### src/rtl/nfc_pkg.sv
// -----------------------------------------------------------------------------
// nfc_pkg
// Definitions shared by the NFC atomic command generators (ACG).
//   - ACG command vector bit indices (CA, DOA, DI)
//   - default WE# pulse timing counts
//   - one-hot state encoding of the data-out atom FSM
// No ports (package).
// -----------------------------------------------------------------------------
package nfc_pkg;

    // Bit positions inside the 8-bit ACG command vector
    localparam int unsigned CmdBitCA  = 6;
    localparam int unsigned CmdBitDOA = 5;
    localparam int unsigned CmdBitDI  = 4;

    // Default WE# timing in system clock cycles (tWP low, tWH/tDH high)
    localparam int unsigned DefaultWELowCycles  = 2;
    localparam int unsigned DefaultWEHighCycles = 2;

    // Data-out atom FSM states, one-hot
    localparam logic [6:0] StIdle   = 7'b000_0001;
    localparam logic [6:0] StFetch  = 7'b000_0010;
    localparam logic [6:0] StHiLow  = 7'b000_0100;
    localparam logic [6:0] StHiHigh = 7'b000_1000;
    localparam logic [6:0] StLoLow  = 7'b001_0000;
    localparam logic [6:0] StLoHigh = 7'b010_0000;
    localparam logic [6:0] StDone   = 7'b100_0000;

endpackage

### src/rtl/nfc_we_pulse_timer.sv
// -----------------------------------------------------------------------------
// nfc_we_pulse_timer
// Times the low and high halves of one WE# byte strobe.
// Ports:
//   clk_i        system clock
//   rst_i        synchronous active-high reset
//   lowPhase_i   FSM is in a WE#-low phase (start of a phase restarts the count)
//   highPhase_i  FSM is in a WE#-high phase
//   weN_o        WE#, active low
//   phaseDone_o  last cycle of the current low/high phase
// -----------------------------------------------------------------------------
module nfc_we_pulse_timer #(
    parameter int LowCycles  = 2,
    parameter int HighCycles = 2
) (
    input  logic clk_i,
    input  logic rst_i,
    input  logic lowPhase_i,
    input  logic highPhase_i,
    output logic weN_o,
    output logic phaseDone_o
);

    localparam logic [15:0] LowLast  = 16'(LowCycles - 1);
    localparam logic [15:0] HighLast = 16'(HighCycles - 1);

    logic [15:0] cnt_q, cnt_d;
    logic        limitHit;

    // A phase ends once the counter reaches its length minus one
    always_comb begin
        limitHit = 1'b0;
        if (lowPhase_i) begin
            limitHit = (cnt_q == LowLast);
        end else if (highPhase_i) begin
            limitHit = (cnt_q == HighLast);
        end
    end

    // Counter restarts at each phase boundary so the FSM never has to load it
    always_comb begin
        cnt_d = cnt_q + 16'd1;
        if (!(lowPhase_i || highPhase_i) || limitHit) begin
            cnt_d = 16'd0;
        end
    end

    always_ff @(posedge clk_i) begin
        if (rst_i) begin
            cnt_q <= 16'd0;
        end else begin
            cnt_q <= cnt_d;
        end
    end

    assign weN_o       = ~lowPhase_i;
    assign phaseDone_o = limitHit;

endmodule

### src/rtl/nfc_atom_data_out.sv
// -----------------------------------------------------------------------------
// nfc_atom_data_out
// Data-out atomic generator: fetches 16-bit words from the ACG write stream and
// drives them high byte first onto the NAND DQ bus with timed WE# pulses.
// Optional feature macro: NFC_DOA_CHECKSUM_EN (running XOR of bytes sent on
// oChecksum; when undefined oChecksum is tied to zero).
// Ports:
//   iSystemClock / iReset      clock, synchronous active-high reset
//   iCommand                   ACG command vector, bit CommandBit starts the atom
//   iTargetWay / iNumOfData    way mask (active low) and byte count, latched at start
//   oReady / oLastStep         idle indication, one-cycle completion pulse
//   iWriteData/Last/Valid      write stream word, last marker, valid
//   oWriteReady                word consumed this cycle
//   oError                     sticky WriteLast/count mismatch
//   oChecksum                  XOR of bytes driven
//   oPO_*                      NAND pad outputs (DQ, DQOE, CE#, WE#, CLE, ALE)
// -----------------------------------------------------------------------------
module nfc_atom_data_out
    import nfc_pkg::*;
#(
    parameter int NumberOfWays = 4,
    parameter int CommandBit   = 5,
    parameter int WELowCycles  = 2,
    parameter int WEHighCycles = 2
) (
    input  logic                    iSystemClock,
    input  logic                    iReset,
    input  logic [7:0]              iCommand,
    input  logic [NumberOfWays-1:0] iTargetWay,
    input  logic [15:0]             iNumOfData,
    output logic                    oReady,
    output logic                    oLastStep,
    input  logic [15:0]             iWriteData,
    input  logic                    iWriteLast,
    input  logic                    iWriteValid,
    output logic                    oWriteReady,
    output logic                    oError,
    output logic [7:0]              oChecksum,
    output logic [7:0]              oPO_DQ,
    output logic                    oPO_DQOE,
    output logic [NumberOfWays-1:0] oPO_ChipEnable,
    output logic                    oPO_WriteEnable,
    output logic                    oPO_CLE,
    output logic                    oPO_ALE
);

    logic [6:0]              state_q, state_d;
    logic [NumberOfWays-1:0] way_q, way_d;
    logic [15:0]             remain_q, remain_d;
    logic [15:0]             word_q, word_d;
    logic                    error_q, error_d;
    logic                    writeReady;
    logic                    startAccept;
    logic                    hiPhase, loPhase;
    logic                    phaseDone;
    logic                    unusedCmd;

    assign unusedCmd   = ^iCommand;
    assign startAccept = (state_q == StIdle) && iCommand[CommandBit];
    assign hiPhase     = (state_q == StHiLow) || (state_q == StHiHigh);
    assign loPhase     = (state_q == StLoLow) || (state_q == StLoHigh);

    nfc_we_pulse_timer #(
        .LowCycles  (WELowCycles),
        .HighCycles (WEHighCycles)
    ) u_weTimer (
        .clk_i       (iSystemClock),
        .rst_i       (iReset),
        .lowPhase_i  ((state_q == StHiLow) || (state_q == StLoLow)),
        .highPhase_i ((state_q == StHiHigh) || (state_q == StLoHigh)),
        .weN_o       (oPO_WriteEnable),
        .phaseDone_o (phaseDone)
    );

    // Next-state logic. remain counts bytes not yet claimed by a phase; it is
    // decremented when the high byte is claimed (FETCH) and when the low byte
    // is claimed (leaving HI_HIGH), so it only decrements while non-zero.
    // A word is the final one when at most two bytes remain as it is fetched.
    always_comb begin
        state_d    = state_q;
        way_d      = way_q;
        remain_d   = remain_q;
        word_d     = word_q;
        error_d    = error_q;
        writeReady = 1'b0;
        case (state_q)
            StIdle: begin
                if (iCommand[CommandBit]) begin
                    way_d    = iTargetWay;
                    remain_d = iNumOfData;
                    error_d  = 1'b0;
                    state_d  = (iNumOfData == 16'd0) ? StDone : StFetch;
                end
            end
            StFetch: begin
                writeReady = iWriteValid;
                if (iWriteValid) begin
                    word_d   = iWriteData;
                    remain_d = remain_q - 16'd1;
                    if ((iWriteLast && (remain_q > 16'd2)) ||
                        (!iWriteLast && (remain_q <= 16'd2))) begin
                        error_d = 1'b1;
                    end
                    state_d = StHiLow;
                end
            end
            StHiLow: begin
                if (phaseDone) state_d = StHiHigh;
            end
            StHiHigh: begin
                if (phaseDone) begin
                    if (remain_q == 16'd0) begin
                        state_d = StDone;
                    end else begin
                        remain_d = remain_q - 16'd1;
                        state_d  = StLoLow;
                    end
                end
            end
            StLoLow: begin
                if (phaseDone) state_d = StLoHigh;
            end
            StLoHigh: begin
                if (phaseDone) state_d = (remain_q == 16'd0) ? StDone : StFetch;
            end
            StDone: begin
                state_d = StIdle;
            end
            default: begin
                state_d = StIdle;
            end
        endcase
    end

    always_ff @(posedge iSystemClock) begin
        if (iReset) begin
            state_q  <= StIdle;
            way_q    <= '1;
            remain_q <= 16'd0;
            word_q   <= 16'd0;
            error_q  <= 1'b0;
        end else begin
            state_q  <= state_d;
            way_q    <= way_d;
            remain_q <= remain_d;
            word_q   <= word_d;
            error_q  <= error_d;
        end
    end

`ifdef NFC_DOA_CHECKSUM_EN
    logic [7:0] checksum_q, checksum_d;

    // A byte counts as driven on the WE# rising edge, i.e. at the end of its low phase
    always_comb begin
        checksum_d = checksum_q;
        if (startAccept) begin
            checksum_d = 8'h00;
        end else if (phaseDone && (state_q == StHiLow)) begin
            checksum_d = checksum_q ^ word_q[15:8];
        end else if (phaseDone && (state_q == StLoLow)) begin
            checksum_d = checksum_q ^ word_q[7:0];
        end
    end

    always_ff @(posedge iSystemClock) begin
        if (iReset) begin
            checksum_q <= 8'h00;
        end else begin
            checksum_q <= checksum_d;
        end
    end

    assign oChecksum = checksum_q;
`else
    assign oChecksum = 8'h00;
`endif

    // oReady stays high in DONE so it coincides with oLastStep
    assign oReady         = (state_q == StIdle) || (state_q == StDone);
    assign oLastStep      = (state_q == StDone);
    assign oWriteReady    = writeReady;
    assign oError         = error_q;
    assign oPO_DQ         = hiPhase ? word_q[15:8] : (loPhase ? word_q[7:0] : 8'h00);
    assign oPO_DQOE       = hiPhase || loPhase;
    assign oPO_ChipEnable = ((state_q == StIdle) || (state_q == StDone)) ? '1 : way_q;
    assign oPO_CLE        = 1'b0;
    assign oPO_ALE        = 1'b0;

endmodule

### config.mk
export PLATFORM = asap7
export DESIGN_NAME = nfc_atom_data_out
export DESIGN_NICKNAME = d
export VERILOG_FILES = /design/src/rtl/nfc_pkg.sv /design/src/rtl/nfc_we_pulse_timer.sv /design/src/rtl/nfc_atom_data_out.sv
export SDC_FILE = /design/constraint.sdc
export NUM_CORES = 1
export LEC_CHECK = 0
export BUFFER_PORTS_ARGS = -buffer_cell BUFx2_ASAP7_75t_R
export CORE_MARGIN = 1.2
export CORE_UTILIZATION = 38
export CORNER = BC
export CTS_CLUSTER_SIZE = 10
export DETAILED_ROUTE_END_ITERATION = 8
export PLACE_DENSITY = 0.57
export SKIP_LAST_GASP = 1
export SYNTH_ARGS = -nofsm -noshare
export SYNTH_HDL_FRONTEND = slang
export SYNTH_SLANG_ARGS = --single-unit
### constraint.sdc
# times in ps, capacitances in fF
create_clock -name iSystemClock -period 563 [get_ports iSystemClock]
set_input_delay 28.15 -clock iSystemClock [delete_from_list [all_inputs] [get_ports iSystemClock]]
set_output_delay 28.15 -clock iSystemClock [all_outputs]
set_load 0.5 [all_outputs]
* After elaboration in Yosys (flattened, before gate mapping)
Index checks and enable logic that the tools add are counted.
** Cells by class
- $add $sub $neg :: 2
- Magnitude comparators :: 2
- Eq/ne operators :: 16
- Multiplexer cells :: 25
- Bitwise gates (word level) :: 1
- Reductions and logical operators :: 23
** Operator list (count)
- $mux 16 :: 4
- $mux 7 :: 9
- $pmux 16 s3 :: 1
- $pmux 7 s6 :: 1
- $logic_not 16->1 :: 2
- $add 16x1->16 const B :: 1
- $eq 16x1->1 const B :: 1
- $gt 16x2->1 const B :: 1
- $le 16x2->1 const B :: 1
- $mux 8 :: 2
- $sub 16x1->16 const B :: 1
- $logic_or 1x1->1 :: 9
- $ne 2x1->1 const B :: 4
- $ne 2x2->1 const B :: 4
- $eq 7x1->1 const B :: 1
- $eq 7x2->1 const B :: 1
- $eq 7x3->1 const B :: 1
- $eq 7x4->1 const B :: 1
- $eq 7x5->1 const B :: 1
- $eq 7x6->1 const B :: 1
- $eq 7x7->1 const B :: 1
- $mux 1 :: 6
- $reduce_and 6->1 :: 1
- $reduce_and 5->1 :: 1
- 10 further kinds :: 13
** Word-level totals
- Register bits after elaboration :: 60
- Input port bits :: 48
- Output and inout port bits :: 28
- Word-level logic and storage cells :: 75

* Depth between registers and ports, before layout
Gate-level depths: netlist of run 1.
- Depth in word-level cells :: 6
- Gate-level depth with buffers :: 10
- Depth with buffers taken out :: 6

* By module
A second synthesis of run 1 with hierarchy kept.
** Unflattened totals
- Cells, all modules :: 402
- Area, all modules :: 51.569 µm²
** By module, submodules not included
- nfc_atom_data_out :: times used 1, cells an instance 326, area an instance 40.868 µm², sequential area each 12.830 µm²
- nfc_we_pulse_timer :: times used 1, cells an instance 76, area an instance 10.702 µm², sequential area each 4.666 µm²

* Least setup slack after synthesis of run 1
Ideal clock, no wire load.
- Kind :: register to register
- Start :: reg u_weTimer.cnt_q[0]
- End :: reg u_weTimer.cnt_q[15]
- Library setup time :: 14.9 ps
- Arrival :: 222.4 ps
- Data required time :: 548.1 ps
- Path slack :: 325.7 ps
- Cell stages (with the launch flop) :: 7
- Path buffers :: 0
- Period minus slack after synthesis :: 237.3 ps
- Cells stage by stage :: DFFHQNx1 > OR5x1 > OR4x1 > OR3x1 > OR3x1 > XOR2x2 > AND2x4
** Between the ends
- Longest elaborated chain between the ends :: 5
- Elaborated cells between the ends (all ways) :: 6
- Classes of those cells :: 1 x add/sub; 1 x eq/ne; 2 x mux; 2 x reduce/logical
** RTL lines
- start: declaration :: RTL line nfc_we_pulse_timer.sv:27 : logic [15:0] cnt_q, cnt_d;
- start signal: assignment :: RTL line nfc_we_pulse_timer.sv:52 : cnt_q <= cnt_d;
- parallel branches: the longest is 5 deep, another holds $add 16x1->16
Several ways; the timed one is not identified.
A chain may end at the register's enable or synchronous reset.

* Worst setup path in the final report of run 1
- Start :: reg state_q[4]
- End :: out oWriteReady
** Between the ends
- Longest elaborated chain between the ends :: 2
** RTL lines
- start: declaration :: RTL line nfc_atom_data_out.sv:47 : logic [6:0] state_q, state_d;
- start signal: assignment :: RTL line nfc_atom_data_out.sv:137 : state_q <= StIdle;
- start signal: assignment :: RTL line nfc_atom_data_out.sv:143 : state_q <= state_d;
- $eq 7x2->1 :: RTL line nfc_atom_data_out.sv:86 : case (state_q)
- $mux 1 :: RTL line nfc_atom_data_out.sv:86
- end: declaration :: RTL line nfc_atom_data_out.sv:36 : output logic oWriteReady,
Every way passes these cells.

==> results of run 1 <==
final timing paths:
path	endpoint	slack (ps)	depth (start not counted)
worst max-delay path	oWriteReady	240	5
worst min register to register	u_weTimer.cnt_q[13]	48	1
worst min-delay path	remain_q[0]	3	3
worst max register to register	remain_q[9]	272	6
critical path, stage by stage, from the launching register on:
cell and delay [ps]:
DFFHQNx1 64, AND5x1 40, AND3x2 30, NAND2x1 68, INVx1 20, BUFx2 17
power by group through the flow:
| stage | clock network, W | logic [W] | registers, W |
|---|---|---|---|
| 6_report | 0.000112 | 0.000225 | 0.000233 |
| 5_1_grt | 0.000119 | 0.000236 | 0.000235 |
| 4_1_cts | 0.000114 | 0.000224 | 0.000233 |
| 3_5_place_dp | 0 | 0.000221 | 0.000238 |
| 3_3_place_gp | 0 | 0.000220 | 0.000238 |
| 2_1_floorplan | 0 | 0.000231 | 0.000231 |
through the flow:
step / total power, W / hold slack [ps] / setup slack [ps] / std cells
after CTS: 0.000570 / 0.0574 / 243 / 521
after detailed placement: 0.000460 / 48.0 / 273 / 493
after global routing: 0.000590 / 0.993 / 229 / 524
after floorplan: 0.000462 / 35.8 / 326 / 393
after global placement: 0.000458 / 47.5 / 275 / 493
final: 0.000570 / 3.39 / 240 / 524
cell usage after synthesis (6+ instances only):
cell type / n
BUFx3: 8
AO32x1: 9
OAI21x1: 12
AND3x1: 29
BUFx6f: 6
OA21x2: 7
OR2x2: 10
BUFx2: 24
NOR2x1: 17
OA211x2: 19
AO21x1: 31
AND2x2: 11
AOI21x1: 8
DFFHQNx1: 60
INVx1: 17
OR3x1: 6
NAND2x1: 46
OAI22x1: 8
AND4x1: 21
OR4x1: 6
area by class of cell:
class	instances	area, µm²
inverter	17	0.744
timing repair buffer	74	5.39
clock inverter	4	0.292
clock buffer	11	1.15
fill	676	70.1
tie	10	0.437
sequential	60	17.5
multi-input combinational	266	27.5
tap	82	2.39
layout by cell type, fill, tap and decap left out, drive strengths merged, types with 9 or more instances in the layout:
cell type  synthesis  final
AND4              21     21
NAND2             46     46
OAI21             12     12
NOR2              17     17
OA211             19     19
AO21              31     31
AND3              31     31
OR2               10     10
BUF               40     85
AND2              13     13
DFFHQN            60     60
AO32               9      9
TIELO              1     10
INV               17     21
sequential cells by signal (all words and copies together) (netlist names):
name             cells
remain_q            16
state_q              7
oError               1
word_q              16
u_weTimer.cnt_q     16
way_q                4
timing repair:
action,CTS,global route
hold buffers,13,3
setup buffers,0,0
endpoints found under the hold margin,13,3
logic make-up (layout without fill, tap and decap cells):
group / after synthesis / after routing / synth area share
buffers and inverters: 57 / 106 / 0.0899
and+or+nand+nor: 160 / 160 / 0.310
AOI/OAI and AO/OA: 100 / 100 / 0.226
xor gates and xnor gates: 6 / 6 / 0.0197
DFF: 60 / 60 / 0.354
other: 1 / 10 / 0.000884
per-layer routing:
metal	GRT usage	up-vias	wire, µm
M6	0	0	0
M7	0	-	0
M2	0.147	1959	430
M5	0.0307	0	52
M3	0.109	180	431
M1	-	1462	-
M4	0.0209	53	62
==> flow_metrics.py, run 1 <==
metrics = {
    "timing": {
        "max_freq_ghz": 3.10,
        "drv_slew": 0,
        "hold_violations": 0,
        "slew_headroom": 0.359,
        "timing.final.crit_share": 0.573,
        "final-setup-viol-count": 0,
        "skew_ps": 2.93,
        "tightestPinTransition_ps": 205,
        "tns_ps": 0,
        "rsz0062_at_grt": "no",
        "fin_crit_ps": 323,
    },
    "outcome": {
        "status": "complete, no violations",
    },
    "power_and_ir_drop": {
        "power_frac_clock": 0.196,
        "p_sw_frac": 0.375,
        "p_switching_w": 0.000214,
        "worst_ir_drop_vdd_mv": 2.48,
        "p_int_w": 0.000356,
        "p_comb_frac": 0.395,
        "seq_power_share": 0.408,
        "powerDensity_nw_per_um2": 10300,
        "p_leak_nw": 32.7,
    },
    "drt": {
        "firstDrtPassIters": 3,
        "vias": 3654,
        "ant_nets": 0,
        "via_per_inst": 6.97,
        "drtIter0Drc": 115,
        "drt_drc_violations_left": 0,
        "wire_per_inst_um": 1.86,
        "wl_um": 977,
    },
    "worst_hold_path": {
        "hold_path_class": "input pin to register",
        "hold_path.startpoint": "iNumOfData[0]",
    },
    "synthesis": {
        "synth_cell_types": 39,
        "syn_area_um2": 49.5,
        "synth.avg_cell_area_um2": 0.129,
        "synth_area_leaders": "DFFHQNx1 35%, NAND2x1 8.1%, AO21x1 5.5%, AND3x1 5.1%, OA211x2 4.5%",
        "async_flop_share": 0,
        "ys_seq_area_frac": 0.354,
        "synthFlopType": "DFFHQNx1",
        "synth_top_area_frac": 0.354,
        "ys_ff_latch": 60,
        "yosysTopAreaCell": "DFFHQNx1",
        "synth_warnings": 1,
        "netlist_instances": 384,
    },
    "clock_tree": {
        "insertion_delay_ps": 47,
        "clk_pin_slew_worst_paths_ps": 16,
        "clockBufferDepth": 2,
        "cts_sinks": 60,
        "htree_levels": 3,
        "cts_tree": "done",
        "cts_resized": 0,
        "cts_root_buf": "BUFx4",
        "numCtsBuffers": 9,
    },
    "placed_design": {
        "routabilityCongestion": 0.529,
        "dp_hpwl_um": 678,
        "place_area_um2": 52.8,
        "portBuffers": 58,
    },
    "floorplanning": {
        "initial_core_util": 0.394,
        "core.rowCount": 41,
        "die_x_um": 13.8,
        "core_area_um2": 126,
        "die_y_um": 13.8,
        "pin_count": 76,
        "die-area_um2": 191,
    },
    "cells_and_area": {
        "diodes": 0,
        "syn2layout_area_growth_pct": 12.0,
        "fin_nets": 486,
        "fin_area_um2": 55.4,
        "utilization": 0.441,
        "drive_above_1_share": 0.333,
    },
    "job": {
        "drv_cap": 0,
    },
    "global_route": {
        "grt_remaining_overflow": 0,
        "grt_usage": 0.0621,
        "grt_max_degree": 35,
        "grt_first_pass_wirelength_um": 1560,
        "grt_pass1_vias": 3371,
    },
    "critical_path": {
        "startpoint_type": "register",
        "crit_type": "register to primary output",
        "worstPathRequired_ps": 535,
        "reg2reg_from": "state_q[4]",
        "cp-end-kind": "primary output",
        "critPathArrivalTime_ps": 294,
        "path_max_fanout": 34,
        "startpoint": "state_q[4]",
    },
}
Note: power is estimated with default switching activity, not from simulation.
==> inputs of run 2 (changes only) <==
--- a/config.mk
+++ b/config.mk
@@ -11,7 +11,7 @@
 export CORNER = BC
 export CTS_CLUSTER_SIZE = 10
 export DETAILED_ROUTE_END_ITERATION = 8
-export PLACE_DENSITY = 0.57
+export PLACE_DENSITY = 0.59
 export SKIP_LAST_GASP = 1
 export SYNTH_ARGS = -nofsm -noshare
 export SYNTH_HDL_FRONTEND = slang
==> constraint.sdc (replaced) <==
# times in ps, capacitances in fF
create_clock -name iSystemClock -period 280 [get_ports iSystemClock]
set_input_delay 14 -clock iSystemClock [delete_from_list [all_inputs] [get_ports iSystemClock]]
set_output_delay 14 -clock iSystemClock [all_outputs]
set_load 0.5 [all_outputs]
==> run 2 against run 1 <==
Critical endpoint unchanged. Design area up 11%. Hold slack worse by 0.28 ps. Wire length is 3.7% higher. Sequential power increased by 97%. Setup slack lost 210 ps. Register-to-register slack got worse by 230 ps. Clock power grew to 3.5 times the previous value. Combinational power rose by 130%. Largest cell class unchanged. Via count rose by 4.6%. Count of clock-buffer cells in the layout up 2. Critical path depth rose by 1.
==> flow_metrics.py, run 2 (synthesis results as in run 1) <==
metrics = {
    "outcome": {
        "status": "complete, no violations",
    },
    "clock_tree": {
        "clockBufferDepth": 2,
        "cts_resized": 0,
        "cts_root_buf": "BUFx4",
        "numCtsBuffers": 9,
        "clk_pin_slew_worst_paths_ps": 18,
        "insertion_delay_ps": 47,
        "htree_levels": 3,
        "cts_sinks": 60,
        "cts_tree": "done",
    },
    "drt": {
        "drt_drc_violations_left": 0,
        "wire_per_inst_um": 1.74,
        "ant_nets": 0,
        "via_per_inst": 6.57,
        "drtIter0Drc": 80,
        "vias": 3822,
        "wl_um": 1010,
        "firstDrtPassIters": 3,
    },
    "critical_path": {
        "endpoint": "oWriteReady",
        "rr_endpoint": "remain_q[9]",
        "path_max_fanout": 34,
        "reg2reg_depth": 7,
        "reg2reg_from": "remain_q[4]",
        "critPathArrivalTime_ps": 239,
        "crit_type": "register to primary output",
        "worstPathRequired_ps": 266,
        "reg2reg_slack_ps": 38,
        "startpoint": "state_q[3]",
        "startpoint_type": "register",
        "cp-end-kind": "primary output",
    },
    "global_route": {
        "m3_usage": 0.128,
        "grt_usage": 0.0655,
        "grt_pass1_vias": 3731,
        "grt.busiest_layer": "M2",
        "m4_usage": 0.0174,
        "grt_remaining_overflow": 0,
        "grt_max_degree": 35,
        "grt_first_pass_wirelength_um": 1630,
        "use_m2": 0.141,
    },
    "timing": {
        "rsz0062_at_grt": "no",
        "tns_ps": 0,
        "hold_violations": 0,
        "whs_ps": 3.11,
        "tightestPinTransition_ps": 139,
        "slew_headroom": 0.566,
        "fin_crit_ps": 253,
        "timing.final.crit_share": 0.904,
        "drv_slew": 0,
        "final-setup-viol-count": 0,
        "skew_ps": 3.46,
        "max_freq_ghz": 3.95,
    },
    "power_and_ir_drop": {
        "powerDensity_nw_per_um2": 22100,
        "p_switching_w": 0.000462,
        "p_sw_frac": 0.340,
        "seq_power_share": 0.338,
        "power_frac_clock": 0.288,
        "worst_ir_drop_vdd_mv": 6.36,
        "p_comb_frac": 0.374,
        "p_int_w": 0.000897,
        "p_leak_nw": 38.0,
    },
    "cells_and_area": {
        "layout_common_cells": "113 x BUFx2, 60 x DFFHQNx1, 46 x NAND2x1, 31 x AO21x1, 29 x AND3x1",
        "drive_above_1_share": 0.410,
        "final_common_cell": "BUFx2",
        "diodes": 0,
        "fillers": 668,
        "fin_nets": 543,
        "largestRegisters": "remain_q (16), u_weTimer.cnt_q (16), word_q (16)",
        "syn2layout_area_growth_pct": 24.1,
    },
    "job": {
        "drv_cap": 0,
    },
    "floorplanning": {
        "initial_core_util": 0.394,
        "pin_count": 76,
        "core.rowCount": 41,
        "core_area_um2": 126,
        "die-area_um2": 191,
        "die_x_um": 13.8,
        "die_y_um": 13.8,
    },
    "placed_design": {
        "portBuffers": 58,
        "dp_hpwl_um": 716,
        "routabilityCongestion": 0.526,
    },
    "worst_hold_path": {
        "hold_path_class": "input pin to register",
        "holdPathStages": 4,
    },
}
## run 2: cell types whose count changed in the layout (fill, tap and decap cells not counted)
cell          change
BUFx2            +39
BUFx4f            -2
INVx5             +1
BUFx6f            +1
BUFx12            +1
BUFx24            +3
INVx3             -3
BUFx3            +17
CKINVDCx5p33      +1
## run 2: repair_timing
item / 4_1_cts / 5_1_grt
setup buffers: 0 / 0
hold buffers: 55 / 0
hold endpoints to repair: 38 / 0
## run 2: layout make-up
| class | count | area [µm²] | share of cell area |
|---|---|---|---|
| tap | 82 | 2.39 | 0.0389 |
| clock buffer | 13 | 2.46 | 0.0401 |
| clock inverter | 3 | 0.496 | 0.00807 |
| sequential | 60 | 17.5 | 0.285 |
| tie | 10 | 0.437 | 0.00712 |
| timing repair buffer | 131 | 9.87 | 0.161 |
| inverter | 17 | 0.744 | 0.0121 |
| multi-input combinational | 266 | 27.5 | 0.448 |
## run 2: stage by stage
stage | util | power [W] | cells | instance area [µm²] | setup WS [ps]
3_5_place_dp | 0.434 | 0.000959 | 511 | 54.4 | 34.7
4_1_cts | 0.489 | 0.00136 | 582 | 61.4 | 24.7
6_report | 0.489 | 0.00136 | 582 | 61.4 | 26.9
2_1_floorplan | - | 0.000928 | 393 | 49.9 | 42.7
3_3_place_gp | 0.434 | 0.000954 | 511 | 54.4 | 35.8
5_1_grt | 0.489 | 0.00140 | 582 | 61.4 | 15.0
## run 2: critical path, cell delays in order (launching register included)
cell and delay [ps]:
DFFHQNx1 60, AND5x1 40, AND3x2 30, NAND2x1 10, BUFx6f 23, INVx1 11
BUFx2 14
## run 2: worst min path at each step
stage / slack [ps] / end / start
floorplan: 22 / remain_q[0] / iNumOfData[0]
global placement: 37 / word_q[11] / iWriteData[11]
detailed placement: 37 / word_q[1] / iWriteData[1]
CTS: 1 / state_q[0] / iCommand[5]
global route: 0.1 / state_q[0] / iCommand[5]
finish: 3 / state_q[0] / iCommand[5]
## run 2: metal layers
layer / wire [µm] / share of wire
M3: 483 / 0.48
M4: 55 / 0.054
M5: 55 / 0.054
M7: 0 / 0
M6: 0 / 0
M2: 418 / 0.41
## run 2: power groups by stage
stage	registers [W]	logic (W)	clock network [W]
floorplan	0.000464	0.000464	0
global placement	0.000471	0.000484	0
detailed placement	0.000471	0.000488	0
CTS	0.000458	0.000507	0.000397
global route	0.000462	0.000529	0.000407
finish	0.000459	0.000508	0.000392
